<file path="src/rtl/rob_commit_unit.sv">
// Reorder buffer: in-order allocate at the tail, out-of-order CDB completion, one retire per cycle.
// Optional ROB_PERF_EN macro adds saturating commit_count/flush_count outputs.
module rob_commit_unit #(
    parameter int unsigned DEPTH  = 8,
    parameter int unsigned IDX_W  = 3,
    parameter int unsigned DATA_W = 16
) (
    input  logic              clk1,
    input  logic              rst,
    input  logic              alloc_valid,
    input  logic [3:0]        alloc_func,
    input  logic [3:0]        alloc_rd,
    output logic              alloc_ready,
    output logic [IDX_W-1:0]  alloc_idx,
    input  logic              cdb_valid,
    input  logic [IDX_W-1:0]  cdb_rob_ind,
    input  logic [DATA_W-1:0] cdb_value,
    input  logic [7:0]        cdb_addr,
    input  logic              cdb_taken,
    output logic              reg_we,
    output logic [3:0]        reg_waddr,
    output logic [DATA_W-1:0] reg_wdata,
    output logic [IDX_W-1:0]  reg_wrob,
    output logic              mem_we,
    output logic [7:0]        mem_addr,
    output logic [DATA_W-1:0] mem_wdata,
    output logic              flush,
    output logic [3:0]        flush_target,
`ifdef ROB_PERF_EN
    output logic [15:0]       commit_count,
    output logic [7:0]        flush_count,
`endif
    output logic              rob_empty
);

    localparam logic [3:0] FUNC_ADD   = 4'b0000;
    localparam logic [3:0] FUNC_SUB   = 4'b0001;
    localparam logic [3:0] FUNC_MUL   = 4'b0010;
    localparam logic [3:0] FUNC_DIV   = 4'b0011;
    localparam logic [3:0] FUNC_LOAD  = 4'b0100;
    localparam logic [3:0] FUNC_STORE = 4'b0101;
    localparam logic [3:0] FUNC_BEQ   = 4'b0110;
    localparam logic [3:0] FUNC_BNEQ  = 4'b0111;

    localparam logic [IDX_W-1:0] IDX_ONE  = {{(IDX_W-1){1'b0}}, 1'b1};
    localparam logic [IDX_W:0]   CNT_ONE  = {{IDX_W{1'b0}}, 1'b1};
    localparam logic [IDX_W:0]   FULL_CNT = (IDX_W+1)'(DEPTH);

    // Entry storage
    logic [DEPTH-1:0]  valid_q, valid_d;
    logic [DEPTH-1:0]  done_q, done_d;
    logic [DEPTH-1:0]  taken_q, taken_d;
    logic [3:0]        func_q  [DEPTH];
    logic [3:0]        func_d  [DEPTH];
    logic [3:0]        rd_q    [DEPTH];
    logic [3:0]        rd_d    [DEPTH];
    logic [DATA_W-1:0] value_q [DEPTH];
    logic [DATA_W-1:0] value_d [DEPTH];
    logic [7:0]        addr_q  [DEPTH];
    logic [7:0]        addr_d  [DEPTH];

    logic [IDX_W-1:0]  head_q, head_d;
    logic [IDX_W-1:0]  tail_q, tail_d;
    logic [IDX_W:0]    count_q, count_d;

    // Registered retire outputs
    logic              reg_we_q, reg_we_d;
    logic [3:0]        reg_waddr_q, reg_waddr_d;
    logic [DATA_W-1:0] reg_wdata_q, reg_wdata_d;
    logic [IDX_W-1:0]  reg_wrob_q, reg_wrob_d;
    logic              mem_we_q, mem_we_d;
    logic [7:0]        mem_addr_q, mem_addr_d;
    logic [DATA_W-1:0] mem_wdata_q, mem_wdata_d;
    logic              flush_q, flush_d;
    logic [3:0]        flush_target_q, flush_target_d;

    logic       head_valid, head_done, head_taken, head_is_br;
    logic [3:0] head_func;
    logic       commit, squash_now, full, do_alloc, cdb_hit;

    assign head_valid = valid_q[head_q];
    assign head_done  = done_q[head_q];
    assign head_taken = taken_q[head_q];
    assign head_func  = func_q[head_q];
    assign head_is_br = (head_func == FUNC_BEQ) || (head_func == FUNC_BNEQ);

    assign commit     = head_valid && head_done;
    assign squash_now = commit && head_is_br && head_taken;
    // Full uses the registered count: a same-cycle retire does not free a slot.
    assign full       = (count_q == FULL_CNT);
    assign do_alloc   = alloc_valid && alloc_ready;
    assign cdb_hit    = cdb_valid && valid_q[cdb_rob_ind] && !done_q[cdb_rob_ind];

    assign alloc_ready = !full && !squash_now;
    assign alloc_idx   = tail_q;
    assign rob_empty   = (count_q == '0);

    always_comb begin
        valid_d = valid_q;
        done_d  = done_q;
        taken_d = taken_q;
        func_d  = func_q;
        rd_d    = rd_q;
        value_d = value_q;
        addr_d  = addr_q;
        head_d  = head_q;
        tail_d  = tail_q;
        count_d = count_q;

        if (squash_now) begin
            // Taken branch wipes the buffer; any same-edge CDB write is dropped.
            valid_d = '0;
            done_d  = '0;
            head_d  = '0;
            tail_d  = '0;
            count_d = '0;
        end else begin
            if (cdb_hit) begin
                done_d[cdb_rob_ind]  = 1'b1;
                value_d[cdb_rob_ind] = cdb_value;
                addr_d[cdb_rob_ind]  = cdb_addr;
                taken_d[cdb_rob_ind] = cdb_taken;
            end
            if (commit) begin
                valid_d[head_q] = 1'b0;
                done_d[head_q]  = 1'b0;
                head_d          = head_q + IDX_ONE;
            end
            if (do_alloc) begin
                valid_d[tail_q] = 1'b1;
                done_d[tail_q]  = 1'b0;
                func_d[tail_q]  = alloc_func;
                rd_d[tail_q]    = alloc_rd;
                tail_d          = tail_q + IDX_ONE;
            end
            case ({do_alloc, commit})
                2'b10:   count_d = count_q + CNT_ONE;
                2'b01:   count_d = count_q - CNT_ONE;
                default: count_d = count_q;
            endcase
        end
    end

    always_comb begin
        reg_we_d       = 1'b0;
        reg_waddr_d    = reg_waddr_q;
        reg_wdata_d    = reg_wdata_q;
        reg_wrob_d     = reg_wrob_q;
        mem_we_d       = 1'b0;
        mem_addr_d     = mem_addr_q;
        mem_wdata_d    = mem_wdata_q;
        flush_d        = 1'b0;
        flush_target_d = flush_target_q;

        if (commit) begin
            case (head_func)
                FUNC_ADD, FUNC_SUB, FUNC_MUL, FUNC_DIV, FUNC_LOAD: begin
                    reg_we_d    = 1'b1;
                    reg_waddr_d = rd_q[head_q];
                    reg_wdata_d = value_q[head_q];
                    reg_wrob_d  = head_q;
                end
                FUNC_STORE: begin
                    mem_we_d    = 1'b1;
                    mem_addr_d  = addr_q[head_q];
                    mem_wdata_d = value_q[head_q];
                end
                FUNC_BEQ, FUNC_BNEQ: begin
                    if (head_taken) begin
                        flush_d        = 1'b1;
                        flush_target_d = rd_q[head_q];
                    end
                end
                default: ;
            endcase
        end
    end

    always_ff @(posedge clk1 or posedge rst) begin
        if (rst) begin
            valid_q <= '0;
            done_q  <= '0;
            taken_q <= '0;
            for (int i = 0; i < DEPTH; i++) begin
                func_q[i]  <= '0;
                rd_q[i]    <= '0;
                value_q[i] <= '0;
                addr_q[i]  <= '0;
            end
            head_q         <= '0;
            tail_q         <= '0;
            count_q        <= '0;
            reg_we_q       <= 1'b0;
            reg_waddr_q    <= '0;
            reg_wdata_q    <= '0;
            reg_wrob_q     <= '0;
            mem_we_q       <= 1'b0;
            mem_addr_q     <= '0;
            mem_wdata_q    <= '0;
            flush_q        <= 1'b0;
            flush_target_q <= '0;
        end else begin
            valid_q        <= valid_d;
            done_q         <= done_d;
            taken_q        <= taken_d;
            func_q         <= func_d;
            rd_q           <= rd_d;
            value_q        <= value_d;
            addr_q         <= addr_d;
            head_q         <= head_d;
            tail_q         <= tail_d;
            count_q        <= count_d;
            reg_we_q       <= reg_we_d;
            reg_waddr_q    <= reg_waddr_d;
            reg_wdata_q    <= reg_wdata_d;
            reg_wrob_q     <= reg_wrob_d;
            mem_we_q       <= mem_we_d;
            mem_addr_q     <= mem_addr_d;
            mem_wdata_q    <= mem_wdata_d;
            flush_q        <= flush_d;
            flush_target_q <= flush_target_d;
        end
    end

    assign reg_we       = reg_we_q;
    assign reg_waddr    = reg_waddr_q;
    assign reg_wdata    = reg_wdata_q;
    assign reg_wrob     = reg_wrob_q;
    assign mem_we       = mem_we_q;
    assign mem_addr     = mem_addr_q;
    assign mem_wdata    = mem_wdata_q;
    assign flush        = flush_q;
    assign flush_target = flush_target_q;

`ifdef ROB_PERF_EN
    logic [15:0] commit_count_q, commit_count_d;
    logic [7:0]  flush_count_q, flush_count_d;

    always_comb begin
        commit_count_d = commit_count_q;
        flush_count_d  = flush_count_q;
        if (commit && (commit_count_q != 16'hffff)) begin
            commit_count_d = commit_count_q + 16'd1;
        end
        if (squash_now && (flush_count_q != 8'hff)) begin
            flush_count_d = flush_count_q + 8'd1;
        end
    end

    always_ff @(posedge clk1 or posedge rst) begin
        if (rst) begin
            commit_count_q <= '0;
            flush_count_q  <= '0;
        end else begin
            commit_count_q <= commit_count_d;
            flush_count_q  <= flush_count_d;
        end
    end

    assign commit_count = commit_count_q;
    assign flush_count  = flush_count_q;
`endif

endmodule
</file>
<file path="config.mk">
export PLATFORM = ihp-sg13g2
export DESIGN_NAME = rob_commit_unit
export DESIGN_NICKNAME = d
export VERILOG_FILES = /design/src/rtl/rob_commit_unit.sv
export SDC_FILE = /design/constraint.sdc
export NUM_CORES = 1
export LEC_CHECK = 0
export ABC_AREA = 1
export BUFFER_PORTS_ARGS = -buffer_cell sg13g2_buf_4
export CAP_MARGIN = 20
export CORE_ASPECT_RATIO = 0.9
export CORE_MARGIN = 30
export CORE_UTILIZATION = 27
export CTS_BUF_LIST = sg13g2_buf_8
export CTS_CLUSTER_DIAMETER = 80
export CTS_CLUSTER_SIZE = 7
export DETAILED_ROUTE_END_ITERATION = 16
export GPL_TIMING_DRIVEN = 0
export PLACE_DENSITY = 0.47
export REMOVE_ABC_BUFFERS = 1
export SYNTH_ARGS = -nofsm -noshare
export SYNTH_HDL_FRONTEND = slang
export SYNTH_SLANG_ARGS = --single-unit
</file>
<file path="constraint.sdc">
create_clock -name clk1 -period 14.8 [get_ports clk1]
set_input_delay 1.48 -clock clk1 [delete_from_list [all_inputs] [get_ports clk1]]
set_output_delay 1.48 -clock clk1 [all_outputs]
set_load 0.05 [all_outputs]
</file>
==> summary.md, run 1 <==
## STA
• final cycle utilization of the critical path: 0.364
• number of max-fanout violations in the final report: 0
• clock skew after layout: 0.0166 ns
• unrepaired setup endpoints after global routing: false
• max-slew violation count: 0
• final setup violation count: 0
• final hold slack: 0.288 ns
• worst max-slew margin expressed relative to the limit: 0.816
• setup TNS: 0 ns
• achievable frequency: 186 MHz
• fin crit period: 5.38 ns
• slew at the pin closest to its max-slew limit: 0.461 ns
• Final Hold Viols: 0

## Global routing
• Overall Global Routing Usage: 0.0642
• number of antenna violations at the first check in global routing: 0
• remaining global-route overflow: 0
• vias in the first global route: 13,321
• largest net degree at the start of global routing: 9
• wire length of the first global-routing pass: 106 mm

## Critical path
• Worst path top cell family by delay: buffers and inverters
• crit-path cells: buf_1, inv_8, buf_1, buf_1, buf_1, nand2_2, nor2_2, buf_1, buf_1, buf_1, a22oi_1, nand3_1, nand3_1, buf_1, buf_1, inv_1, buf_1, nor2_1, buf_4
• endpoint class of the critical path: primary output
• depth of the worst register-to-register path: 23
• critical path fanouts, max: 8
• most prevalent standard cell on the critical path: sg13g2_buf_1
• launching element type of the critical path: register
• data required time of the worst path: 13.32 ns
• Slowest-stage cell, CP: sg13g2_buf_1
• arrival time at the worst endpoint: 3.90 ns
• delay of the slowest critical-path stage: 0.29 ns
• critical path start-end classification: register to primary output
• flop2flop setup slack: 10.26 ns
• total buffers and inverters traversed by the critical path: 13
• RR Startpoint: head_q[0]
• destination of the worst register-to-register timing path: addr_q[47]

## Detailed routing
• number of nets with antenna violations after routing: 0
• routed length per placed instance: 38.3 um
• total Metal4 wirelength after detailed routing: 898 um
• first-pass iteration count of the detailed router: 4
• Total Wirelength: 72.9 mm
• DRC violations left: 0
• mean number of vias per cell: 6.60
• total via count in the routed design: 12,565
• Routed Metal3 length: 35.9 mm
• violation count after the first detailed-routing iteration: 528
• routed length on Metal2: 36.0 mm

## Worst hold path
• depth of the worst hold-timing path: 2
• end point of the most critical hold path: value_q[45]
• HP Start: value_q[45]
• Hold Crit Class: register to register

## Clock tree
• number of buffers inserted by hold repair at cts: 0
• clock root buffer master: sg13g2_buf_8
• Num CTS Buffers: 59
• maximum number of buffers from clock root to sink: 3
• Skew-Pair Late Insertion Delay: 0.34 ns
• CTS clock-pin slew for the worst setup and hold paths: 0.03 ns
• post-cts resize count: 0
• CTS tree: built
• depth of the CTS H-tree: 3
• clock sink total: 344
• post-CTS setup buffers: 0

## Placement
• final HPWL from detailed placement: 55.1 mm
• Port Buffer Count: 98
• number of instances in the placed design: 1,835
• final weighted congestion in routability-driven placement: 0.485
• Area after DPL: 30,200 sq um

## Yosys
• post-synthesis cell type count: 30
• top-area cell type share of the netlist area: 0.597
• flip-flop and latch count after synthesis: 344
• leading area contributor after synthesis: sg13g2_dfrbpq_1
• mean post-synth cell area: 17.4 sq um
• post-synthesis cell area: 28,200 sq um
• total of warnings raised by yosys: 1
• most area-consuming cells after synthesis: sg13g2_dfrbpq_1 60%, sg13g2_o21ai_1 8.8%, sg13g2_nand2_1 8.7%
• post-synthesis sequential area ratio: 0.597
• number of cells produced by synthesis: 1,626

## Outcome
• outcome: finished, final reports clean

## Final layout
• Layout Nets: 1,936
• post-route non-filler standard cell count: 1,904
• ratio of cells with drive above 1 in the final layout: 0.103
• area grow syn2layout: 12.5%
• design area: 31,800 sq um
• count of antenna diodes in the layout: 0

## Floorplan
• row count: 81
• Die Wd: 401 um
• Tap Count: 0
• Initial Utilization: 0.271
• die area: 147,000 sq um
• vertical die dimension: 367 um
• Core Area: 104,000 sq um
• top-level I/O count: 99

## Run
• max_cap viols: 0

## Pwr
• maximum ir drop on the vdd rail: 2.18 mV
• cell leakage power: 4680 nW
• ratio of total power to cell area: 113 nW/um^2

[placed cells by master (no fill, tap or decap)]
cell | Yosys | final
sg13g2_nor2b_1 | 11 | 11
sg13g2_o21ai_1 | 275 | 275
sg13g2_and3_1 | 1 | 1
sg13g2_buf_4 | 5 | 98
sg13g2_dfrbpq_1 | 344 | 344
sg13g2_a22oi_1 | 98 | 98
sg13g2_inv_2 | 6 | 6
sg13g2_nand2b_1 | 47 | 47
sg13g2_a21oi_1 | 66 | 66
sg13g2_a21oi_2 | 1 | 1
sg13g2_xnor2_1 | 1 | 1
sg13g2_nand3_1 | 29 | 29
sg13g2_nor3_2 | 1 | 1
sg13g2_a221oi_1 | 7 | 7
sg13g2_nand4_1 | 15 | 15
sg13g2_nor3_1 | 19 | 19
sg13g2_mux2_1 | 46 | 46
sg13g2_inv_1 | 88 | 91
sg13g2_nand2_2 | 8 | 8
sg13g2_nand2_1 | 340 | 340
sg13g2_nor2_1 | 77 | 77
sg13g2_nor4_2 | 1 | 1
sg13g2_nor2_2 | 15 | 15
sg13g2_buf_8 | 10 | 66
sg13g2_nand3b_1 | 3 | 3
sg13g2_nor4_1 | 4 | 4
sg13g2_inv_8 | 1 | 1
sg13g2_buf_1 | 60 | 227
sg13g2_a21o_1 | 6 | 6
[worst register-to-register path, stage delays in order, from the launching register on]
cell and delay (ns):
sg13g2_dfrbpq_1 0.25, sg13g2_buf_1 0.25, sg13g2_inv_8 0.04, sg13g2_buf_1 0.22, sg13g2_buf_1 0.29, sg13g2_buf_1 0.26
sg13g2_nand2_2 0.13, sg13g2_nor2_2 0.06, sg13g2_buf_1 0.24, sg13g2_buf_1 0.28, sg13g2_buf_1 0.28, sg13g2_a22oi_1 0.14
sg13g2_nand3_1 0.11, sg13g2_nand3_1 0.12, sg13g2_buf_1 0.23, sg13g2_buf_1 0.20, sg13g2_buf_1 0.16, sg13g2_nand2_1 0.07
sg13g2_buf_1 0.19, sg13g2_buf_1 0.25, sg13g2_buf_1 0.26, sg13g2_buf_1 0.24, sg13g2_nand2_1 0.09, sg13g2_o21ai_1 0.05
[cells in the mapped netlist]
cell / n
sg13g2_dfrbpq_1: 344
sg13g2_nand2_1: 340
sg13g2_o21ai_1: 275
sg13g2_a22oi_1: 98
sg13g2_inv_1: 88
sg13g2_nor2_1: 77
sg13g2_a21oi_1: 66
sg13g2_buf_1: 60
sg13g2_nand2b_1: 47
sg13g2_mux2_1: 46
sg13g2_buf_2: 41
sg13g2_nand3_1: 29
sg13g2_nor3_1: 19
sg13g2_nand4_1: 15
sg13g2_nor2_2: 15
sg13g2_nor2b_1: 11
sg13g2_buf_8: 10
sg13g2_nand2_2: 8
sg13g2_a221oi_1: 7
sg13g2_a21o_1: 6
sg13g2_inv_2: 6
sg13g2_buf_4: 5
sg13g2_nor4_1: 4
sg13g2_nand3b_1: 3
sg13g2_a21oi_2: 1
sg13g2_and3_1: 1
sg13g2_inv_8: 1
sg13g2_nor3_2: 1
sg13g2_nor4_2: 1
sg13g2_xnor2_1: 1
[sequential cells by signal, summed over array words and instances, names as in the netlist, 4 cells and up]
signal,cells
mem_wdata,16
addr_q,64
taken_q,8
value_q,128
reg_waddr,4
rd_q,32
count_q,4
done_q,8
valid_q,8
reg_wdata,16
func_q,32
mem_addr,8
flush_target,4
[where the power goes]
group	switching [W]	internal, W
sequential	0.000143	0.00185
combinational	0.000646	0.000369
clock	0.000252	0.000328
total	0.00104	0.00254
[cells by family (layout without fill, tap and decap cells)]
family | after synthesis | count (layout) | synth area share
AOI/OAI and AO/OA | 453 | 453 | 0.154
muxes | 46 | 46 | 0.0296
xor gates and xnor gates | 1 | 1 | 0.000514
DFF | 344 | 344 | 0.597
and+or+nand+nor | 571 | 571 | 0.161
buffers and inverters | 211 | 489 | 0.0587
[layout make-up]
type                            instances  area, sq um
Clock buffer                           66         1560
Clock inverter                          3         16.3
Fill cell                            6915        72400
Inverter                               95          541
Multi-Input combinational cell       1071         9740
Sequential cell                       344        16900
Timing Repair Buffer                  325         3070
[per-stage QoR]
step / total power [W] / util / setup WS (ns)
after floorplan: 0.00263 / - / 7.32
after global routing: 0.00378 / 0.305 / 9.07
after detailed placement: 0.00303 / 0.290 / 9.73
after CTS: 0.00361 / 0.305 / 9.32
final: 0.00359 / 0.305 / 9.42
after global placement: 0.00300 / 0.274 / 4.73
[how the worst max path moves through the flow]
stage,from,depth (start not counted),end
after detailed placement,head_q[0],19,alloc_ready
final,head_q[0],19,alloc_ready
after global placement,rst,2,mem_we
after global routing,head_q[0],19,alloc_ready
after floorplan,rst,1,addr_q[0]
after CTS,head_q[0],19,alloc_ready
[metal layers]
metal	track usage	vias up	part of all wire
Metal5	0	-	0
Metal4	0.000430	0	0.012
Metal3	0.115	149	0.49
Metal2	0.144	6065	0.49
Metal1	-	6351	-
No activity file was read; power rests on OpenSTA's default activity.
==> run 2, diff against run 1 <==
Settings changed: ABC_AREA 1 to 0, PLACE_DENSITY 0.47 to 0.48.
Clock period 14.8 ns to 4.9 ns, I/O delays scaled along.
==> summary.md, run 2 <==
## STA
• Final Hold Viols: 0, unchanged
• achievable frequency: 238 MHz
• fin crit period: 4.20 ns
• final cycle utilization of the critical path: 0.858
• unrepaired setup endpoints after global routing: false
• final setup violation count: 0, unchanged
• worst max-slew margin expressed relative to the limit: 0.689, -0.127
• clock skew after layout: 0.00832 ns, -0.00825 ns
• number of max-fanout violations in the final report: 0, unchanged
• slew at the pin closest to its max-slew limit: 0.779 ns, +0.318 ns
• max-slew violation count: 0, unchanged

## Detailed routing
• Total Wirelength: 65.4 mm, -10%
• total via count in the routed design: 9,917, -21%
• mean number of vias per cell: 7.02, +6.4%
• violation count after the first detailed-routing iteration: 500, -5.3%
• first-pass iteration count of the detailed router: 4, unchanged
• number of nets with antenna violations after routing: 0, unchanged
• DRC violations left: 0, unchanged
• routed length per placed instance: 46.3 um, +21%

## Clock tree
• post-cts resize count: 0, unchanged
• clock root buffer master: sg13g2_buf_8
• Num CTS Buffers: 59, unchanged
• CTS clock-pin slew for the worst setup and hold paths: 0.03 ns, about the same
• CTS tree: built
• clock sink total: 344, unchanged
• Skew-Pair Late Insertion Delay: 0.33 ns, about the same
• maximum number of buffers from clock root to sink: 3, unchanged
• number of buffers inserted by hold repair at cts: 0, unchanged
• depth of the CTS H-tree: 3, unchanged
• post-CTS setup buffers: 0, unchanged

## Floorplan
• Core Area: 108,000 sq um, +3.4%
• row count: 82, +1.2%
• Tap Count: 0, unchanged
• vertical die dimension: 373 um, +1.7%
• Die Wd: 408 um, +1.7%
• top-level I/O count: 99, unchanged
• die area: 152,000 sq um, +3.4%
• Initial Utilization: 0.273, +0.00178

## Yosys
• total of warnings raised by yosys: 1, unchanged
• leading register cell type out of synthesis: sg13g2_dfrbpq_1
• post-synthesis sequential area ratio: 0.573, -0.0233
• leading area contributor after synthesis: sg13g2_dfrbpq_1
• flip-flop and latch count after synthesis: 344, unchanged
• most area-consuming cells after synthesis: sg13g2_dfrbpq_1 57%, sg13g2_mux2_1 21%, sg13g2_mux4_1 5.8%
• number of cells produced by synthesis: 1,196, -26%
• mean post-synth cell area: 24.6 sq um, +41%
• post-synthesis cell type count: 31, +3.3%
• top cells by instance count after synthesis: 348 x sg13g2_mux2_1, 344 x sg13g2_dfrbpq_1, 72 x sg13g2_a21oi_1, 58 x sg13g2_buf_1, 46 x sg13g2_nand2_1
• post-synthesis cell area: 29,400 sq um, +4.1%
• top-area cell type share of the netlist area: 0.573, -0.0233
• most used standard cell by instance count after synthesis: sg13g2_mux2_1

## Pwr
• switching power: 0.00274 W, +160%
• final total power: 0.0111 W, +210%
• design internal power: 0.00834 W, +230%
• Clock Power Share: 0.159, -0.004
• combinational group share of total power: 0.293, +0.010
• ratio of total power to cell area: 344 nW/um^2, +200%
• cell leakage power: 4940 nW, +5.6%
• Sequential Power Share: 0.547, -0.007
• maximum ir drop on the vdd rail: 3.67 mV, +69%
• Switching Share: 0.247, -0.0432

## Placement
• number of instances in the placed design: 1,343, -27%
• Port Buffer Count: 98, unchanged
• Area after DPL: 30,600 sq um, +1.4%
• final weighted congestion in routability-driven placement: 0.468, -3.4%
• final HPWL from detailed placement: 48.0 mm, -13%

## Worst hold path
• Hold Crit Class: register to register
• depth of the worst hold-timing path: 1, -1

## Final layout
• ratio of cells with drive above 1 in the final layout: 0.120, +0.0169
• design area: 32,200 sq um, +1.4%
• largest registers: value_q (128), addr_q (64)
• most frequent cells in the layout: 348 x sg13g2_mux2_1, 344 x sg13g2_dfrbpq_1, 177 x sg13g2_buf_1
• most common cell after layout, fill and taps aside: sg13g2_mux2_1
• top register by number of flip-flops: value_q
• number of flip-flops in the largest register: 128, unchanged
• post-route non-filler standard cell count: 1,412, -26%
• count of antenna diodes in the layout: 0, unchanged
• Layout Nets: 1,446, -25%
• area grow syn2layout: 9.62%

## Run
• max_cap viols: 0, unchanged

## Global routing
• vias in the first global route: 11,059, -17%
• number of antenna violations at the first check in global routing: 2, +2
• wire length of the first global-routing pass: 94.1 mm, -11%
• largest net degree at the start of global routing: 9, unchanged
• Overall Global Routing Usage: 0.0558, -0.00839
• remaining global-route overflow: 0, unchanged

## Critical path
• data required time of the worst path: 5.11 ns, -8.21 ns
• critical path fanouts, max: 8, unchanged
• Slowest-stage cell, CP: sg13g2_a22oi_1
• endpoint class of the critical path: register
• most prevalent standard cell on the critical path: sg13g2_buf_1
• total buffers and inverters traversed by the critical path: 11, -2
• arrival time at the worst endpoint: 4.41 ns, +0.51 ns
• depth of the worst register-to-register path: 16, -30%
• Worst path top cell family by delay: buffers and inverters
• launching element type of the critical path: register
• critical path depth in cells: 16, -3
• crit-path cells: buf_1, buf_1, buf_1, buf_1, inv_1, buf_1, buf_1, nor2_2, a22oi_1, a221oi_1, nand4_1, buf_2, buf_1, buf_1, buf_1, mux2_1
• critical path start-end classification: register to register
• delay of the slowest critical-path stage: 0.43 ns, +0.14 ns

## Outcome
• outcome: finished, final reports clean

-- run 2: worst register-to-register path: stages, from the launching register on --
cell and delay [ns]:
sg13g2_dfrbpq_1 0.20, sg13g2_buf_1 0.18, sg13g2_buf_1 0.23, sg13g2_buf_1 0.23, sg13g2_buf_1 0.21, sg13g2_inv_1 0.15, sg13g2_buf_1 0.27, sg13g2_buf_1 0.32
sg13g2_nor2_2 0.16, sg13g2_a22oi_1 0.43, sg13g2_a221oi_1 0.23, sg13g2_nand4_1 0.09, sg13g2_buf_2 0.10, sg13g2_buf_1 0.31, sg13g2_buf_1 0.43, sg13g2_buf_1 0.31
sg13g2_mux2_1 0.22
-- run 2: layout make-up --
| cell class | count | area (sq um) |
|---|---|---|
| Timing Repair Buffer | 276 | 2720 |
| Multi-Input combinational cell | 710 | 11000 |
| Sequential cell | 344 | 16900 |
| Clock buffer | 67 | 1580 |
| Fill cell | 6831 | 75500 |
| Inverter | 15 | 81.6 |
-- run 2: layer usage --
layer / wire length [um] / vias to the layer above / GRT usage
Metal5: 0 / - / 0
Metal4: 196 / 0 / 0.0000552
Metal3: 32400 / 63 / 0.0998
Metal2: 32800 / 4812 / 0.125
Metal1: - / 5042 / -
-- run 2: cell families (layout without fill, tap and decap cells) --
| kind of cell | count (synthesis) | count (layout) | synth area share |
|---|---|---|---|
| DFF | 344 | 344 | 0.573 |
| muxes | 393 | 393 | 0.273 |
| AOI/OAI and AO/OA | 144 | 144 | 0.0487 |
| and+or+nand+nor | 170 | 170 | 0.0504 |
| buffers and inverters | 142 | 358 | 0.0528 |
| xor gates and xnor gates | 3 | 3 | 0.00148 |
-- run 2: worst paths after layout --
kind,startpoint,to,slack [ns]
worst max register to register,head_q[2],mem_addr[7],0.70
worst min register to register,value_q[38],value_q[38],0.31
worst min-delay path,value_q[38],value_q[38],0.31
max in group asynchronous,rst,rd_q[17],3.18
worst max-delay path,head_q[2],mem_addr[7],0.70
min in group asynchronous,rst,addr_q[5],0.91
-- run 2: power by group through the flow --
stage | logic, W | clock network, W | registers [W]
2_1_floorplan | 0.00209 | 0 | 0.00644
5_1_grt | 0.00354 | 0.00188 | 0.00617
3_3_place_gp | 0.00324 | 0 | 0.00648
4_1_cts | 0.00330 | 0.00178 | 0.00607
6_report | 0.00325 | 0.00177 | 0.00607
3_5_place_dp | 0.00329 | 0 | 0.00610
-- run 2: through the flow --
| step | utilization | hold slack (ns) | worst slack, ns | setup TNS, ns |
|---|---|---|---|---|
| global route | 0.299 | 0.315 | 0.337 | 0 |
| CTS | 0.299 | 0.317 | 0.0583 | 0 |
| global placement | 0.272 | 0.306 | -4.32 | -2159.42 |
| detailed placement | 0.284 | 0.308 | 0.0860 | 0 |
| finish | 0.299 | 0.315 | 0.697 | 0 |
| floorplan | - | 0.287 | -1.59 | -547.50 |
==> run 3, diff against run 2 <==
Settings changed: ABC_AREA 0 to 1, CORE_MARGIN 30 to 24.
==> summary.md, run 3 (synthesized netlist as in run 1, its figures left out) <==
## Floorplan
• row count: 80, -2.4%
• Core Area: 103,000 sq um, -4.3%
• Die Wd: 389 um, -4.6%
• vertical die dimension: 355 um, -4.9%
• die area: 138,000 sq um, -9.3%
• Tap Count: 0, unchanged
• top-level I/O count: 99, unchanged
• Initial Utilization: 0.274, +0.00123

## Pwr
• Clock Power Share: 0.160, about the same
• final total power: 0.0108 W, -2.2%
• maximum ir drop on the vdd rail: 5.23 mV, +43%
• switching power: 0.00317 W, +16%
• cell leakage power: 4600 nW, -6.8%
• design internal power: 0.00767 W, -8.0%
• Switching Share: 0.292, +0.0449
• Sequential Power Share: 0.553, +0.006
• ratio of total power to cell area: 341 nW/um^2, -0.95%
• combinational group share of total power: 0.286, -0.007

## Critical path
• endpoint class of the critical path: register
• RR Startpoint: head_q[2]
• destination of the worst register-to-register timing path: rd_q[23]
• flop2flop setup slack: 0.45 ns, -0.25 ns
• critical path fanouts, max: 8, unchanged
• critical path start-end classification: register to register
• data required time of the worst path: 5.08 ns, -0.03 ns
• total buffers and inverters traversed by the critical path: 14, +3
• arrival time at the worst endpoint: 4.63 ns, +0.22 ns
• delay of the slowest critical-path stage: 0.28 ns, -0.15 ns
• critical path endpoint: rd_q[23]
• Crit. Startpoint: head_q[2]
• critical path depth in cells: 25, +9
• Slowest-stage cell, CP: sg13g2_buf_1
• launching element type of the critical path: register
• Worst path top cell family by delay: buffers and inverters
• most prevalent standard cell on the critical path: sg13g2_buf_1
• depth of the worst register-to-register path: 25, +9

## Detailed routing
• routed length per placed instance: 38.2 um, -18%
• mean number of vias per cell: 6.69, -4.7%
• total via count in the routed design: 12,786, +29%
• violation count after the first detailed-routing iteration: 708, +42%
• DRC violations left: 0, unchanged
• first-pass iteration count of the detailed router: 5, +1
• Total Wirelength: 72.9 mm, +11%
• number of nets with antenna violations after routing: 0, unchanged

## Placement
• Area after DPL: 30,200 sq um, -1.3%
• final HPWL from detailed placement: 54.8 mm, +14%
• final weighted congestion in routability-driven placement: 0.476, +1.6%
• Port Buffer Count: 98, unchanged

## Global routing
• remaining global-route overflow: 0, unchanged
• Overall Global Routing Usage: 0.0670, +0.0112
• number of antenna violations at the first check in global routing: 0, -2
• largest net degree at the start of global routing: 9, unchanged
• vias in the first global route: 13,066, +18%
• wire length of the first global-routing pass: 105 mm, +12%

## Final layout
• most common cell after layout, fill and taps aside: sg13g2_dfrbpq_1
• design area: 31,800 sq um, -1.2%
• top register by number of flip-flops: value_q
• most frequent cells in the layout: 344 x sg13g2_dfrbpq_1, 340 x sg13g2_nand2_1, 275 x sg13g2_o21ai_1
• ratio of cells with drive above 1 in the final layout: 0.105, -0.0152
• area grow syn2layout: 12.7%
• largest registers: value_q (128), addr_q (64)
• number of flip-flops in the largest register: 128, unchanged
• Layout Nets: 1,943, +34%
• count of antenna diodes in the layout: 0, unchanged

## STA
• number of max-fanout violations in the final report: 0, unchanged
• final setup violation count: 0, unchanged
• unrepaired setup endpoints after global routing: false
• slew at the pin closest to its max-slew limit: 0.530 ns, -0.250 ns
• final cycle utilization of the critical path: 0.908, +0.0505
• final hold slack: 0.288 ns, -0.0269 ns
• setup TNS: 0 ns, unchanged
• achievable frequency: 225 MHz, -5.6%
• clock skew after layout: 0.0167 ns, +0.00843 ns
• max-slew violation count: 0, unchanged
• fin crit period: 4.45 ns, +0.247 ns
• Final Hold Viols: 0, unchanged
• worst max-slew margin expressed relative to the limit: 0.789, +0.0996

## Clock tree
• number of buffers inserted by hold repair at cts: 0, unchanged
• clock root buffer master: sg13g2_buf_8
• Num CTS Buffers: 59, unchanged
• clock sink total: 344, unchanged
• CTS tree: built
• Skew-Pair Late Insertion Delay: 0.32 ns, about the same
• maximum number of buffers from clock root to sink: 3, unchanged
• depth of the CTS H-tree: 3, unchanged
• CTS clock-pin slew for the worst setup and hold paths: 0.03 ns, about the same

## Run
• max_cap viols: 0, unchanged

## Outcome
• outcome: finished, final reports clean

## Worst hold path
• Hold Crit Class: register to register

## run 3: power groups by stage
| stage | logic, W | clock network (W) | registers [W] |
|---|---|---|---|
| 2_1_floorplan | 0.00160 | 0 | 0.00633 |
| 4_1_cts | 0.00314 | 0.00175 | 0.00600 |
| 3_3_place_gp | 0.00281 | 0 | 0.00625 |
| 3_5_place_dp | 0.00314 | 0 | 0.00603 |
| 5_1_grt | 0.00345 | 0.00186 | 0.00608 |
| 6_report | 0.00311 | 0.00174 | 0.00600 |
## run 3: routing by layer
metal   track usage  wire length (um)  vias up
Metal1            -                 -     6338
Metal2        0.155             36200     6177
Metal3        0.116             34700      265
Metal4    0.0000302              2000        6
Metal5            0                72        -
## run 3: worst register-to-register path: cells and delay by family (launching register included)
kind                   cells  stage delay (ns)
AO/OA/AOI/OAI              2             0.17
AND/OR/NAND/NOR            9             0.96
flip-flops                 1             0.18
buffers and inverters     14             3.00
## run 3: per-stage QoR
step / cells / utilization / worst slack (ns)
4_1_cts: 1909 / 0.309 / 0.0569
6_report: 1911 / 0.309 / 0.450
3_5_place_dp: 1840 / 0.293 / 0.0894
2_1_floorplan: 1510 / - / -1.59
3_3_place_gp: 1608 / 0.277 / -4.16
5_1_grt: 1911 / 0.309 / 0.0415
## run 3: how the worst min path moves through the flow
stage	to	depth (start not counted)	slack [ns]	from
final	addr_q[19]	2	0.29	addr_q[19]
after global routing	func_q[17]	3	0.28	alloc_func[1]
after CTS	value_q[117]	2	0.29	value_q[117]
after detailed placement	value_q[67]	2	0.28	value_q[67]
after global placement	value_q[39]	2	0.28	value_q[39]
after floorplan	addr_q[21]	2	0.27	addr_q[21]
## run 3: cell type report
| cell class | instances | area, sq um |
|---|---|---|
| fill | 6837 | 71200 |
| sequential | 344 | 16900 |
| multi-input combinational | 1071 | 9740 |
| timing repair buffer | 332 | 3130 |
| clock buffer | 65 | 1530 |
| inverter | 95 | 541 |
| clock inverter | 4 | 25.4 |
## run 3: repair_timing
| item | 4_1_cts | 5_1_grt |
|---|---|---|
| endpoints found under the setup margin | 0 | 45 |
| setup buffers | 0 | 2 |
| resized for setup | 0 | 2 |
